## src/rtl/snitch_ro_cache_ar_router.sv

```systemverilog
// AR steering for the read-only cache: rule decode, per-ID ordering tracker,
// outstanding-transaction bound and flush drain interlock.

module snitch_ro_cache_ar_router_trk #(
  parameter int unsigned CntW = 3,
  parameter int unsigned PW   = 2,
  parameter int unsigned DecW = 2
)(
  input  logic            clk_i,
  input  logic            rst_ni,
  input  logic            inc_i,
  input  logic [DecW-1:0] dec_i,
  input  logic [PW-1:0]   port_i,
  output logic [CntW-1:0] cnt_o,
  output logic [PW-1:0]   port_o,
  output logic            err_o
);
  localparam int unsigned SW = CntW + DecW + 1;

  logic [CntW-1:0] r_cnt;
  logic [PW-1:0]   r_port;
  logic [SW-1:0]   w_sum, w_dec, w_nxt;
  logic            w_err;

  // Underflow is a protocol error; the count clamps at zero.
  always_comb begin
    w_sum = SW'(r_cnt) + SW'(inc_i);
    w_dec = SW'(dec_i);
    w_err = w_sum < w_dec;
    w_nxt = w_err ? '0 : w_sum - w_dec;
  end

  always_ff @(posedge clk_i or negedge rst_ni) begin
    if (!rst_ni) begin
      r_cnt  <= '0;
      r_port <= '0;
    end else begin
      r_cnt <= CntW'(w_nxt);
      if (inc_i) r_port <= port_i;
    end
  end

  assign cnt_o  = r_cnt;
  assign port_o = r_port;
  assign err_o  = w_err;
endmodule

module snitch_ro_cache_ar_router #(
  parameter int unsigned AxiAddrWidth = 32,
  parameter int unsigned AxiIdWidth   = 2,
  parameter int unsigned AxiDataWidth = 64,
  parameter int unsigned NrPorts      = 3,
  parameter int unsigned NrAddrRules  = 2,
  parameter int unsigned MaxTrans     = 4,
  localparam int unsigned PW          = $clog2(NrPorts),
  localparam int unsigned IW          = AxiIdWidth,
  localparam int unsigned AW          = AxiAddrWidth
)(
  input  logic                      clk_i,
  input  logic                      rst_ni,
  input  logic                      enable_i,
  input  logic [NrAddrRules*AW-1:0] start_addr_i,
  input  logic [NrAddrRules*AW-1:0] end_addr_i,
  input  logic [NrAddrRules*PW-1:0] rule_port_i,
  input  logic                      ar_valid_i,
  output logic                      ar_ready_o,
  input  logic [AW-1:0]             ar_addr_i,
  input  logic [IW-1:0]             ar_id_i,
  input  logic [7:0]                ar_len_i,
  input  logic [2:0]                ar_size_i,
  input  logic [1:0]                ar_burst_i,
  input  logic                      ar_lock_i,
  output logic [NrPorts-1:0]        mst_ar_valid_o,
  input  logic [NrPorts-1:0]        mst_ar_ready_i,
  output logic [PW-1:0]             ar_sel_o,
  input  logic [NrPorts-1:0]        done_valid_i,
  input  logic [NrPorts*IW-1:0]     done_id_i,
  input  logic                      flush_valid_i,
  output logic                      flush_ready_o,
  output logic                      cache_flush_valid_o,
  input  logic                      cache_flush_ready_i
);
  localparam int unsigned NumIds   = 2**AxiIdWidth;
  localparam int unsigned CntW     = $clog2(MaxTrans+1);
  localparam int unsigned DecW     = $clog2(NrPorts+1);
  localparam int unsigned FullSize = $clog2(AxiDataWidth/8);

  typedef enum logic [1:0] {IDLE, DRAIN, FLUSH, ACK} state_e;

  state_e                        r_state;
  logic                          r_cache_flush_valid, r_flush_ready;
  logic                          r_waiting, r_presented;
  logic [PW-1:0]                 r_sel;

  logic                          w_hit, w_force;
  logic [PW-1:0]                 w_rule_port, w_dec_sel, w_sel;
  logic [NumIds-1:0][CntW-1:0]   w_cnt;
  logic [NumIds-1:0][PW-1:0]     w_port;
  logic [NumIds-1:0][DecW-1:0]   w_dec;
  logic [NumIds-1:0]             w_err;
  logic [CntW-1:0]               w_cur_cnt;
  logic [PW-1:0]                 w_cur_port;
  logic                          w_stall, w_mst_valid, w_hs, w_drained;

  // First matching rule wins; anything the caches cannot serve goes to bypass.
  always_comb begin
    w_hit       = 1'b0;
    w_rule_port = '0;
    for (int r = 0; r < NrAddrRules; r++) begin
      if (!w_hit && ar_addr_i >= start_addr_i[r*AW +: AW] &&
          ar_addr_i < end_addr_i[r*AW +: AW]) begin
        w_hit       = 1'b1;
        w_rule_port = rule_port_i[r*PW +: PW];
      end
    end
    w_force = !enable_i || ar_lock_i || (ar_burst_i == 2'b10) ||
              (ar_len_i != 8'd0 && ar_size_i < 3'(FullSize)) || !w_hit ||
              ({1'b0, w_rule_port} >= (PW+1)'(NrPorts));
    w_dec_sel = w_force ? '0 : w_rule_port;
  end

  assign w_sel      = r_waiting ? r_sel : w_dec_sel;
  assign w_cur_cnt  = w_cnt[ar_id_i];
  assign w_cur_port = w_port[ar_id_i];

  // An AR already shown downstream is never withdrawn.
  assign w_stall = !r_presented &&
                   ((w_cur_cnt != '0 && w_cur_port != w_sel) ||
                    (w_cur_cnt == CntW'(MaxTrans)) ||
                    (r_state != IDLE && w_sel != '0));

  assign w_mst_valid    = ar_valid_i && !w_stall;
  assign w_hs           = w_mst_valid && mst_ar_ready_i[w_sel];
  assign mst_ar_valid_o = w_mst_valid ? (NrPorts'(1) << w_sel) : '0;
  assign ar_ready_o     = w_hs;
  assign ar_sel_o       = w_sel;

  always_comb begin
    w_dec = '0;
    for (int i = 0; i < NumIds; i++)
      for (int p = 0; p < NrPorts; p++)
        if (done_valid_i[p] && done_id_i[p*IW +: IW] == IW'(i))
          w_dec[i] = w_dec[i] + DecW'(1);
  end

  for (genvar g = 0; g < NumIds; g++) begin : g_trk
    snitch_ro_cache_ar_router_trk #(.CntW(CntW), .PW(PW), .DecW(DecW)) u_trk (
      .clk_i  (clk_i),
      .rst_ni (rst_ni),
      .inc_i  (w_hs && ar_id_i == IW'(g)),
      .dec_i  (w_dec[g]),
      .port_i (w_sel),
      .cnt_o  (w_cnt[g]),
      .port_o (w_port[g]),
      .err_o  (w_err[g])
    );
  end

  always_comb begin
    w_drained = 1'b1;
    for (int i = 0; i < NumIds; i++)
      if (w_port[i] != '0 && w_cnt[i] != '0) w_drained = 1'b0;
  end

  always_ff @(posedge clk_i or negedge rst_ni) begin
    if (!rst_ni) begin
      r_waiting   <= 1'b0;
      r_presented <= 1'b0;
      r_sel       <= '0;
    end else begin
      r_waiting   <= ar_valid_i && !w_hs;
      r_presented <= w_mst_valid && !w_hs;
      r_sel       <= w_sel;
    end
  end

  // A cache AR accepted in the drain cycle (held-over presentation) must
  // still be waited for before the flush goes out.
  always_ff @(posedge clk_i or negedge rst_ni) begin
    if (!rst_ni) begin
      r_state             <= IDLE;
      r_cache_flush_valid <= 1'b0;
      r_flush_ready       <= 1'b0;
    end else begin
      case (r_state)
        IDLE:  if (flush_valid_i) r_state <= DRAIN;
        DRAIN: if (w_drained && !(w_hs && w_sel != '0)) begin
          r_state             <= FLUSH;
          r_cache_flush_valid <= 1'b1;
        end
        FLUSH: if (cache_flush_ready_i) begin
          r_state             <= ACK;
          r_cache_flush_valid <= 1'b0;
          r_flush_ready       <= 1'b1;
        end
        default: begin
          r_state       <= IDLE;
          r_flush_ready <= 1'b0;
        end
      endcase
    end
  end

  assign cache_flush_valid_o = r_cache_flush_valid;
  assign flush_ready_o       = r_flush_ready;

  a_no_underflow: assert property (@(posedge clk_i) disable iff (!rst_ni) w_err == '0);
endmodule
```

## config.mk

```make
export PLATFORM = asap7
export DESIGN_NAME = snitch_ro_cache_ar_router
export DESIGN_NICKNAME = d
export VERILOG_FILES = /design/src/rtl/snitch_ro_cache_ar_router.sv
export SDC_FILE = /design/constraint.sdc
export NUM_CORES = 1
export LEC_CHECK = 0
export ABC_AREA = 0
export BUFFER_PORTS_ARGS = -buffer_cell BUFx2_ASAP7_75t_R
export CORE_MARGIN = 2.5
export CORE_UTILIZATION = 53
export CORNER = TC
export CTS_CLUSTER_SIZE = 24
export DETAILED_ROUTE_END_ITERATION = 10
export PLACE_DENSITY = 0.83
export SETUP_SLACK_MARGIN = 15.0
export SKIP_CTS_REPAIR_TIMING = 1
export SLEW_MARGIN = 20
export SYNTH_ARGS = -nofsm -noshare
export SYNTH_HDL_FRONTEND = slang
export SYNTH_HIERARCHICAL = 1
export SYNTH_MINIMUM_KEEP_SIZE = 0
export SYNTH_SLANG_ARGS = --single-unit
```

## constraint.sdc

```tcl
# times in ps, capacitances in fF
create_clock -name clk_i -period 743 [get_ports clk_i]
set_input_delay 37.15 -clock clk_i [delete_from_list [all_inputs] [get_ports clk_i]]
set_output_delay 37.15 -clock clk_i [all_outputs]
set_load 5 [all_outputs]
```

Yosys cells after proc, flatten, opt, wreduce, memory -nomap -nowiden --
Cells that the tools add are included.
Cells by class: div/mod/pow operators 0, muxes and demuxes 42, $add $sub $neg 16, $mul 0, shift-type cells 1, $lt $le $gt $ge 12, eq/ne operators 20, reductions and logical operators 69, bitwise operators 1
Operators with widths (count):
- 32-bit greater-or-equal comparator | 2
- 32-bit < comparator | 2
- 1-bit logical AND | 33
- 2-bit two-way mux | 16
- 2-bit == test (second input constant) | 10
- 3-bit two-way mux | 6
- 2-bit by 1-bit adder with 2-bit output (second input constant) | 8
- 3-bit by 1-bit adder with 4-bit output | 4
- 4-bit by 2-bit < comparator with 1-bit output | 4
- 3-bit nonzero test | 5
- 1-bit two-way mux | 14
- 2-bit nonzero test | 7
- 3-bit by 2-bit subtractor with 3-bit output | 4
- 2-bit by 1-bit == test with 1-bit output (second input constant) | 5
- 2-bit logical NOT | 5
- 8-bit nonzero test | 1
- 1-bit logical NOT | 7
- 1-bit logical OR | 7
- 3-bit binary-select mux with 2-bit select | 1
- 2-bit by 3-bit < comparator with 1-bit output (second input constant) | 2
- 2-bit inequality test (second input constant) | 3
- 2-bit one-hot mux with 3 select lines | 1
- 3-bit AND reduction | 2
- 2-bit binary-select mux with 2-bit select | 1
- other kinds (10) | 11
Storage, ports and cells: word-level logic and storage cells 175, bits of input ports 198, memories kept 0, RAM bits 0, latch bits 0, output and inout bits 8, bits in read-only memories 0, bits in registers 28

Depth between registers and ports, before layout --
Gate-level depths: netlist (run 1).
word-level depth 25, mapped depth 22, gate-level depth less buffers 20

Modules after synthesis --
The synthesis (run 1) kept the hierarchy.
Modules (own cells, without submodules):
- snitch_ro_cache_ar_router | seq. area each 3.033 sq um, times used 1, area each 64.589 sq um, cells an instance 602
- snitch_ro_cache_ar_router_trk | seq. area each 1.895 sq um, times used 4, area each 4.855 sq um, cells an instance 33

Worst setup path after synthesis (run 1) --
Ideal clock, no wire load.
kind input-to-reg, start point input port ar_addr_i[31], end point register g_trk[0].u_trk.r_cnt[2], library setup time 18.9 ps, setup slack 5.8 ps, path buffers 2, stages on the path 22, arrival 718.3 ps, path through BUFx6f > XOR2x1 > OR4x1 > AOI211x1 > AND4x2 > OAI21x1 > OA211x2 > AOI221x1 > OR4x2 > AO221x1 > NAND2x1 > OAI21x1 > AND4x1 > BUFx6f > AND3x1 > INVx2 > OR3x1 > NAND2x1 > FAx1 > INVx1 > AND5x2 > AO211x2
On the way: cells in the longest elaborated chain, start to end 24, elaborated cells on any way between the ends 35, those cells by class add/sub (2); order compare (6); eq/ne (1); mux (9); reduce/logical (17)
Ends and longest elaborated chain:
- from (decl) | RTL line 67 | input logic [AW-1:0] ar_addr_i,
- parallel branches: the longest is 10 deep, another holds 32-bit greater-or-equal comparator
- 2-bit two-way mux (*) | RTL line 119 | w_dec_sel = w_force ? '0 : w_rule_port;
- 2-bit two-way mux (*) | RTL line 122 | assign w_sel = r_waiting ? r_sel : w_dec_sel;
- named net ar_sel_o[0] | RTL line 75 | output logic [PW-1:0] ar_sel_o,
- 2-bit inequality test | RTL line 128 | ((w_cur_cnt != '0 && w_cur_port != w_sel) ||
- 1-bit logical AND | RTL line 128
- 1-bit logical OR | RTL line 128
- 1-bit logical OR | RTL line 129 | (w_cur_cnt == CntW'(MaxTrans)) ||
- [2 not listed]
- 1-bit logical AND | RTL line 132 | assign w_mst_valid = ar_valid_i && !w_stall;
- 1-bit logical AND (*) | RTL line 133 | assign w_hs = w_mst_valid && mst_ar_ready_i[w_sel];
- named net ar_ready_o | RTL line 66 | output logic ar_ready_o,
- 1-bit logical AND (*) | RTL line 150 | .inc_i (w_hs && ar_id_i == IW'(g)),
- 3-bit by 1-bit adder with 4-bit output (*) | RTL line 27 | w_sum = SW'(r_cnt) + SW'(inc_i);
- 4-bit by 2-bit < comparator with 1-bit output / 3-bit by 2-bit subtractor with 3-bit output (equally long branches) | RTL line 29, 30
- 3-bit two-way mux (*) | RTL line 30 | w_nxt = w_err ? '0 : w_sum - w_dec;
- named net g_trk[0].u_trk.w_nxt[2] | RTL line 22 | logic [SW-1:0] w_sum, w_dec, w_nxt;
- to (signal assigned) | RTL line 38 | r_cnt <= CntW'(w_nxt);
- to (decl) | RTL line 20 | logic [CntW-1:0] r_cnt;
Mark *: on every way through the listed nets, which the timed path passes. The select of a mux whose other input is x is not followed. A chain may end at the register's enable or synchronous reset.

Final worst setup path (run 1) --
start point input port ar_addr_i[30], end point register g_trk[2].u_trk.r_cnt[2]
On the way: cells in the longest elaborated chain, start to end 24, elaborated cells on any way between the ends 35, those cells by class add/sub (2); order compare (6); eq/ne (1); mux (9); reduce/logical (17)
Ends and longest elaborated chain:
- parallel branches: the longest is 10 deep, another holds 32-bit greater-or-equal comparator
- 2-bit two-way mux (*) | RTL line 119
- 2-bit two-way mux (*) | RTL line 122
- 2-bit inequality test | RTL line 128
- 1-bit logical AND | RTL line 128
- 1-bit logical OR | RTL line 128
- 1-bit logical OR | RTL line 129
- 1-bit logical AND | RTL line 127 | assign w_stall = !r_presented &&
- 1-bit logical NOT | RTL line 132
- 1-bit logical AND | RTL line 132
- 1-bit logical AND (*) | RTL line 133
- 1-bit logical AND (*) | RTL line 150
- 3-bit by 1-bit adder with 4-bit output (*) | RTL line 27
- 4-bit by 2-bit < comparator with 1-bit output / 3-bit by 2-bit subtractor with 3-bit output (equally long branches) | RTL line 29, 30
- 3-bit two-way mux (*) | RTL line 30
- named net g_trk[2].u_trk.w_nxt[2] | RTL line 22
- to (signal assigned) | RTL line 38
- to (decl) | RTL line 20
Marks and branches as above.

==> flow_summary.yaml, run 1 <==
global_routing:
  m4_usage_pct: 6.50
  use_m3_pct: 14.3
  grt_busiest_layer: "M2"
  grt_overflow: 0
  grt_use_total_pct: 8.57
  grt_pass1_wl_um: 3420
  grt_max_degree: 29
  grt_pass1_vias: 6937
  m2_usage_pct: 16.3
power_and_ir_drop:
  powerDensity_mw_per_mm2: 3110
  switchingPower_mw: 0.133
  comb_power_share_pct: 68.6
  power_leakage_nw: 77.0
  swShare_pct: 41.9
  p_clk_share_pct: 7.9
  ir_worst_vdd_mv: 1.37
  power_mw: 0.319
  p_seq_share_pct: 23.5
  intPower_mw: 0.185
timing:
  finClkSkew_ps: 4.51
  slew_violations: 0
  finalHoldViolations: 22
  max_freq_ghz: 1.44
  worst_pin_slew_ps: 121
  slew-limit-headroom_pct: 62.2
  fin_crit_ps: 693
  setup_viol: 0
  hold_ws_ps: -3.73
  rsz0062_at_grt: "no"
  fin_crit_sh_pct: 93.3
placed_design:
  gp_congestion: 0.568
  port_buffers: 205
  hpwlAfterDp_um: 2050
flow_run:
  cap_violations: 0
floorplan:
  pin_count: 206
  die_h_um: 17.6
  core-area_um2: 152
  start_util_pct: 55.2
  dieArea_um2: 308
  die_w_um: 17.6
  fp-row-count: 45
outcome:
  outcome: "finished with violations"
  violations: "negative hold slack"
worst_setup_path:
  slowest_stage: "OR4x2"
  cp-start-kind: "primary input"
  cp_data_required_time_ps: 783
  worstSetupPathType: "primary input to register"
  cp-end-kind: "register"
  worstPathArrival_ps: 733
  cp_max_fo: 7
  crit_family: "simple AND/OR/NAND/NOR gates"
  cpPeakStageDelay_ps: 56
  path_cells: "BUFx2, XNOR2x2, OA211x2, AND4x1, AND5x1, OA211x2, AO21x1, AO211x2, OR4x2, AOI221x1, OA221x2, AO32x1, AND4x1, AND3x1, INVx2, OR3x1, NAND2x1, FAx1, INVx1, AND5x2, AO211x2"
  path_buf_inv: 3
synth:
  synth.avg_cell_area_um2: 0.115
  syn_area_um2: 83.7
  netlist_instances: 730
  yosysWarnings: 36
layout:
  antenna_cells: 0
  fill_cells: 861
  final_cell_mix: "BUFx2, INVx1, XNOR2x2"
  fin_nets: 1165
  area_growth_pct: 22.6
  post_route_cells_drive_above_1_share_pct: 52.2
  final_common_cell: "BUFx2"
  fin_util_pct: 67.7
drt:
  drt_iter0_markers: 154
  drt-pass1-iter-count: 4
  vias: 7247
  wl_m3_um: 877
  vias_per_cell: 6.89
  wirelength_um: 2250
  wire_per_inst_um: 2.14
  wl_m4_um: 422
  drtAntennaViolNets: 0
  drc: 0
  m2_length_um: 714
clock_network:
  cts_buffers: 3
  root_buffer: "BUFx4"
  cts_buffer_depth: 2
  clk_latency_ps: 56
  clock-sinks: 28
  htreeDepth: 1
  cts_tree: "done"
  clk_pin_slew_worst_paths_ps: 30
worst_hold_path:
  min_path_type: "primary input to asynchronous set/reset pin"
[routing by layer]
metal | vias to the layer above | part of all wire [%]
M7 | - | 0
M6 | 0 | 0
M5 | 0 | 11
M4 | 110 | 19
M3 | 509 | 39
M2 | 3717 | 32
M1 | 2911 | -
[power groups by stage]
stage               registers (mW)  logic (mW)  clock network (mW)
finish                      0.0748       0.219              0.0252
global route                0.0761       0.229              0.0265
CTS                         0.0747       0.219              0.0254
detailed placement          0.0760       0.218                   0
global placement            0.0759       0.216                   0
floorplan                   0.0740       0.176                   0
[path summary, 6_finish.rpt]
kind                                                       from                           endpoint  slack, ps  depth (start not counted)
setup reg to reg           g_trk[2].u_trk/port_o[1]$_DFFE_PN0P_  g_trk[2].u_trk/cnt_o[2]$_DFF_PN0_        182                         17
hold reg to reg                 cache_flush_valid_o$_DFFE_PN0P_    cache_flush_valid_o$_DFFE_PN0P_         61                          1
setup / recovery                                  ar_addr_i[30]  g_trk[2].u_trk/cnt_o[2]$_DFF_PN0_         50                         21
hold / removal                                           rst_ni          flush_ready_o$_DFFE_PN0P_         -4                          1
min in group clk_i                                   ar_valid_i                r_waiting$_DFF_PN0_         -1                          3
max in group asynchronous                                rst_ni  g_trk[1].u_trk/cnt_o[1]$_DFF_PN0_        719                          1
[flip-flops by register name (all words and copies together) (netlist names)]
signal	count
r_state	2
g_trk.u_trk/cnt_o	12
cache_flush_valid_o	1
r_sel	2
r_waiting	1
g_trk.u_trk/port_o	8
r_presented	1
flush_ready_o	1
[worst reg2reg max path: cells and delay by family, from the launching register on]
kind | cells | stage delay (ps)
buffers and inverters | 3 | 60
AND/OR/NAND/NOR | 8 | 266
AO/OA/AOI/OAI | 5 | 132
flip-flops | 1 | 60
adder cells (fa/ha/maj) | 1 | 30
[layout make-up]
cell class,count,area (um^2),share of cell area [%]
multi-input cells,522,63.7,62.1
flip-flops and latches,28,10.6,10.4
well taps,90,2.62,2.56
tie cells,28,1.22,1.19
repair buffers,227,16.9,16.5
inverters,153,7.06,6.88
clock buffers,4,0.481,0.469
[stage by stage]
step	cell area, um^2	worst slack (ps)	std cells	setup TNS, ps	hold WS, ps
2_1_floorplan	84.7	16.6	753	0	16.0
3_3_place_gp	102	10.4	1048	0	61.0
3_5_place_dp	102	-1.67	1048	-3.33	62.5
4_1_cts	103	56.4	1052	0	-0.975
5_1_grt	103	33.5	1052	0	0.321
6_report	103	50.0	1052	0	-3.73
(Power assumes the default switching activity.)
==> inputs of run 2 (changes only) <==
Settings changed: ABC_AREA 0 to 1, PLACE_DENSITY 0.83 to 0.93.
==> run 2 against run 1 <==
The flow still finishes with violations (negative hold slack). First-iteration DRC count fell by 25%. Critical path depth rose by 2. Critical endpoint is now g_trk[0].u_trk/cnt_o[0]$_DFF_PN0_. Register-to-register slack improved by 91 ps. Clock power fell by 21%. Highest routed layer unchanged. Count of clock-buffer cells in the layout fell by 1. Total power rose by 7.7%. Fmax rose by 19%. Routed wire length rose by 2.5%. Cell area rose by 11%. Synthesized area rose by 18%. Worst setup slack improved by 110 ps. Via count rose by 3.0%.
==> flow_summary.yaml, run 2 <==
layout:
  fin_nets: 1297
  post_route_cells_drive_above_1_share_pct: 33.8
  area_growth_pct: 14.9
  final_cell_mix: "BUFx2, INVx1, NOR2x1"
  multiInputGateArea_um2: 75.7
  largest_reg_flops: 12
  fin_util_pct: 63.1
  final_common_cell: "BUFx2"
  seq_area_um2: 10.6
  fill_cells: 951
  antenna_cells: 0
floorplan:
  pin_count: 206
  dieArea_um2: 348
  die_w_um: 18.7
  fp-row-count: 49
  core-area_um2: 180
  die_h_um: 18.7
  start_util_pct: 54.9
drt:
  drt-pass1-iter-count: 4
  drc: 0
  vias_per_cell: 6.27
  drtAntennaViolNets: 0
  vias: 7466
  drt_iter0_markers: 115
  wirelength_um: 2310
  wire_per_inst_um: 1.94
worst_hold_path:
  min_path_type: "primary input to asynchronous set/reset pin"
synth:
  synth.avg_cell_area_um2: 0.111
  yosysWarnings: 36
  synthTopCellsByArea: "NOR2x1, DFFASRHQNx1, NAND2x1"
  netlist_instances: 894
  synth_top_area_cell: "NOR2x1"
  syn_area_um2: 98.8
  ys_seq_area_share_pct: 10.7
  synthFlopType: "DFFASRHQNx1"
  netlist_top_cells_count: "INVx1, NOR2x1, NAND2x1"
  yosysMostFrequentCell: "INVx1"
  synthDistinctLibCells: 41
  synth-seq-cells: 28
  synth_top_area_share_pct: 12.4
  synth_async_sr_flop_share_pct: 100
worst_setup_path:
  r2r_setup_slack_ps: 273
  reg2reg_to: "g_trk[3].u_trk/cnt_o[0]$_DFF_PN0_"
  cp_data_required_time_ps: 781
  cp-end-kind: "register"
  cp_max_fo: 9
  worstPathArrival_ps: 618
  timing.rr.start: "g_trk[0].u_trk/cnt_o[0]$_DFF_PN0_"
  worstSetupPathType: "primary input to register"
  reg2reg_depth: 15
  cp-start-kind: "primary input"
timing:
  setup_ws_ps: 163
  finalHoldViolations: 7
  finClkSkew_ps: 3.55
  slew-limit-headroom_pct: 61.5
  hold_ws_ps: -3.45
  max_freq_ghz: 1.72
  setup_viol: 0
  rsz0062_at_grt: "no"
  worst_pin_slew_ps: 123
  finalSetupTns_ps: 0
  fin_crit_ps: 580
  slew_violations: 0
  fin_crit_sh_pct: 78.1
placed_design:
  hpwlAfterDp_um: 2190
  port_buffers: 205
  dpl_worst_slack_ps: 101
  gp_congestion: 0.569
global_routing:
  grt_pass1_wl_um: 3560
  grt_use_total_pct: 7.89
  grt_pass1_vias: 7333
  grt_max_degree: 29
  grt_overflow: 0
power_and_ir_drop:
  powerDensity_mw_per_mm2: 3020
  power_leakage_nw: 78.1
  ir_worst_vdd_mv: 1.43
clock_network:
  clk_latency_ps: 55
  clock-sinks: 28
  clk_pin_slew_worst_paths_ps: 27
  cts_tree: "done"
  root_buffer: "BUFx4"
  cts_buffer_depth: 2
  cts_buffers: 3
  htreeDepth: 1
flow_run:
  cap_violations: 0
outcome:
  violations: "negative hold slack"
  outcome: "finished with violations"
-- run 2: report_power, final --
part	internal [mW]	switching, mW	total [mW]
registers	0.0589	0.0141	0.0730
clock network	0.00744	0.0124	0.0198
logic	0.109	0.141	0.250
-- run 2: layout make-up --
| class | instances | share of cell area (%) |
|---|---|---|
| clock buffers | 3 | 0.270 |
| inverters | 169 | 6.95 |
| multi-input cells | 660 | 66.7 |
| flip-flops and latches | 28 | 9.35 |
| well taps | 98 | 2.52 |
| tie cells | 28 | 1.08 |
| repair buffers | 205 | 13.2 |
-- run 2: stage by stage --
stage | cells | power (mW) | cell area [um^2]
floorplan | 917 | 0.290 | 99.8
global placement | 1188 | 0.321 | 113
detailed placement | 1188 | 0.325 | 113
CTS | 1191 | 0.344 | 114
global route | 1191 | 0.356 | 114
finish | 1191 | 0.343 | 114
-- run 2: logic make-up after synthesis --
| logic type | after synthesis | synth area share [%] |
|---|---|---|
| AOI/OAI and AO/OA | 192 | 22.7 |
| buffers and inverters | 201 | 12.4 |
| other | 5 | 0.221 |
| and+or+nand+nor | 352 | 34.8 |
| DFF | 28 | 10.7 |
| adders and majority gates | 16 | 2.42 |
| xor gates and xnor gates | 100 | 16.7 |
-- run 2: critical path, stage by stage --
cell and delay, ps:
BUFx2 34, XNOR2x2 44, NAND2x1 18, NOR2x1 17, AOI21x1 16, OAI21x1 14
AOI21x1 19, NAND2x2 16, NAND3x1 21, OAI21x1 16, AND2x2 23, AOI21x1 34
INVx3 25, AND3x1 23, AOI21x1 21, NOR3x2 31, AND2x2 40, XOR2x2 35
AND2x2 22, FAx1 31, INVx1 23, AND3x1 35, NOR2x2 13
-- run 2: how the worst max path moves through the flow --
| stage | start | end | depth (start not counted) |
|---|---|---|---|
| global route | ar_addr_i[23] | g_trk[0].u_trk/cnt_o[0]$_DFF_PN0_ | 23 |
| finish | ar_addr_i[7] | g_trk[0].u_trk/cnt_o[0]$_DFF_PN0_ | 23 |
| detailed placement | ar_addr_i[7] | g_trk[0].u_trk/cnt_o[0]$_DFF_PN0_ | 23 |
| floorplan | ar_addr_i[30] | g_trk[0].u_trk/cnt_o[1]$_DFF_PN0_ | 26 |
| global placement | ar_addr_i[7] | g_trk[1].u_trk/cnt_o[1]$_DFF_PN0_ | 23 |
| CTS | ar_addr_i[7] | g_trk[0].u_trk/cnt_o[0]$_DFF_PN0_ | 23 |
-- run 2: per-layer routing --
layer  GRT usage, %  wire (um)
M7                0          0
M6                0          0
M5             4.66        236
M4             4.05        358
M3             14.8        996
M2             15.4        718
==> inputs of run 3 (changes only) <==
Settings changed: CORE_UTILIZATION 53 to 50, PLACE_DENSITY 0.93 to 0.92.
Clock period 743 ps to 490 ps, I/O delays scaled along.
==> run 3 against run 2 <==
The run ends with negative hold slack, negative setup slack unresolved. Combinational power grew 72%. Global-route usage rose by 0.14 points. Die area up 4.4%. Sequential power is 52% higher. Non-clock buffer count up 124. Routed wire length increased by 11%. Worst hold slack better by 0.50 ps. Via count grew 9.2%. Total power up 68%. First-iteration DRC count decreased by 11%. Cell area rose by 14%. Clock skew grew 0.12 ps.
==> flow_summary.yaml, run 3 (synthesized netlist as in run 2, its figures left out) <==
floorplan:
  core-area_um2: 193
  pin_count: 206
  die_h_um: 19.1
  dieArea_um2: 363
  die_w_um: 19.1
  fp-row-count: 51
  start_util_pct: 51.3
outcome:
  outcome: "finished with violations"
  violations: "negative hold slack, negative setup slack"
power_and_ir_drop:
  swShare_pct: 47.3
  power_leakage_nw: 99.4
  p_seq_share_pct: 19.2
  p_clk_share_pct: 5.9
  ir_worst_vdd_mv: 1.72
  intPower_mw: 0.303
  switchingPower_mw: 0.272
  powerDensity_mw_per_mm2: 4460
  comb_power_share_pct: 74.9
timing:
  hold_ws_ps: -2.94
  finalHoldViolations: 4
  worst_pin_slew_ps: 125
  setup_viol: 12
  slew-limit-headroom_pct: 61.0
  rsz0062_at_grt: "yes"
  setup_ws_ps: -28.4
  slew_violations: 0
  finClkSkew_ps: 3.68
  fin_crit_sh_pct: 106
  max_freq_ghz: 1.93
  fin_crit_ps: 518
  finalSetupTns_ps: -280
global_routing:
  grt_overflow: 0
  grt_max_degree: 29
  grt_use_total_pct: 8.04
  grt_pass1_wl_um: 3820
  grt_pass1_vias: 7906
worst_setup_path:
  cp-end-kind: "register"
  cp-start-kind: "primary input"
  worstPathArrival_ps: 560
  worstSetupPathType: "primary input to register"
  reg2reg_depth: 15
  cp_data_required_time_ps: 531
  cp_max_fo: 7
drt:
  drtAntennaViolNets: 0
  wire_per_inst_um: 1.94
  vias_per_cell: 6.17
  wirelength_um: 2560
  drc: 0
  vias: 8150
  drt-pass1-iter-count: 3
  drt_iter0_markers: 102
clock_network:
  clk_latency_ps: 57
  htreeDepth: 1
  clock-sinks: 28
  clk_pin_slew_worst_paths_ps: 30
  cts_buffers: 3
  cts_tree: "done"
  root_buffer: "BUFx4"
  cts_buffer_depth: 2
layout:
  post_route_cells_drive_above_1_share_pct: 43.9
  largest_reg_flops: 12
  final_cell_mix: "BUFx2, NOR2x1, INVx1"
  final_common_cell: "BUFx2"
  fin_cells: 1320
  antenna_cells: 0
  area_growth_pct: 30.6
  fin_nets: 1421
  fill_cells: 923
placed_design:
  gp_congestion: 0.567
  dpl_worst_slack_ps: -114
  port_buffers: 205
  hpwlAfterDp_um: 2330
  dpl.cell_count: 1308
worst_hold_path:
  min_path_type: "primary input to asynchronous set/reset pin"
flow_run:
  cap_violations: 0
run 3: cell types whose count changed in the layout (fill, tap and decap cells not counted), moves of 11 or more:
cell | previous run | this run
BUFx3 | 0 | 119
BUFx2 | 205 | 175
BUFx6f | 0 | 20
INVx1 | 145 | 128
BUFx4f | 0 | 14
INVx2 | 16 | 27
run 3: worst paths after layout:
path                                                   startpoint                                end  slack (ps)
worst min register to register    cache_flush_valid_o$_DFFE_PN0P_    cache_flush_valid_o$_DFFE_PN0P_          68
worst min-delay path                                       rst_ni          flush_ready_o$_DFFE_PN0P_          -3
min in group clk_i                                  flush_valid_i             r_state[0]$_DFFE_PN0P_           3
worst max register to register  g_trk[3].u_trk/cnt_o[0]$_DFF_PN0_  g_trk[3].u_trk/cnt_o[1]$_DFF_PN0_          54
worst max-delay path                                ar_addr_i[10]  g_trk[3].u_trk/cnt_o[1]$_DFF_PN0_         -28
max in group asynchronous                                  rst_ni    cache_flush_valid_o$_DFFE_PN0P_         425
run 3: area by class of cell:
cell class | count | area (um^2) | share of cell area, %
multi-input cells | 660 | 77.6 | 60.1
clock buffers | 3 | 0.306 | 0.237
clock inverters | 1 | 0.0729 | 0.0565
inverters | 169 | 8.28 | 6.42
well taps | 102 | 2.97 | 2.30
repair buffers | 329 | 28.0 | 21.7
tie cells | 28 | 1.22 | 0.949
flip-flops and latches | 28 | 10.6 | 8.22
run 3: per-layer routing:
layer	GRT usage, %	wire (um)	vias up	share of wire, %
M1	-	-	3328	-
M2	16.2	865	4237	34
M3	15.6	1180	482	46
M4	3.49	317	101	12
M5	4.11	204	2	8.0
M6	0	0	0	0
M7	0	0	-	0
run 3: critical path: stages:
cell     delay [ps]
BUFx12f          15
XOR2x2           36
NOR2x2           14
NAND3x1          20
NOR2x1           15
AOI21x1          21
OAI21x1          17
NAND2x2          19
INVx2            12
NAND2x1          16
OAI21x1          15
AND2x2           23
AOI21x1          34
NOR2x1           23
AO21x1           27
AOI21x1          22
NOR3x2           26
AND2x4           30
XOR2x2           30
AND2x4           20
FAx1             25
INVx1            24
AND3x4           33
NOR2x2           10
run 3: through the flow:
stage	cell area [um^2]	total power, mW	hold WS (ps)	utilization (%)
5_1_grt	129	0.597	0.713	67.0
6_report	129	0.575	-2.94	67.0
2_1_floorplan	100	0.443	3.34	-
4_1_cts	124	0.556	-14.5	64.6
3_3_place_gp	124	0.515	49.0	64.4
3_5_place_dp	124	0.523	49.7	64.4
run 3: power by group through the flow:
stage | Clock [mW] | Combinational, mW | Sequential, mW
2_1_floorplan | 0 | 0.336 | 0.107
3_3_place_gp | 0 | 0.404 | 0.111
3_5_place_dp | 0 | 0.411 | 0.112
4_1_cts | 0.0337 | 0.412 | 0.110
5_1_grt | 0.0354 | 0.449 | 0.112
6_report | 0.0340 | 0.431 | 0.111
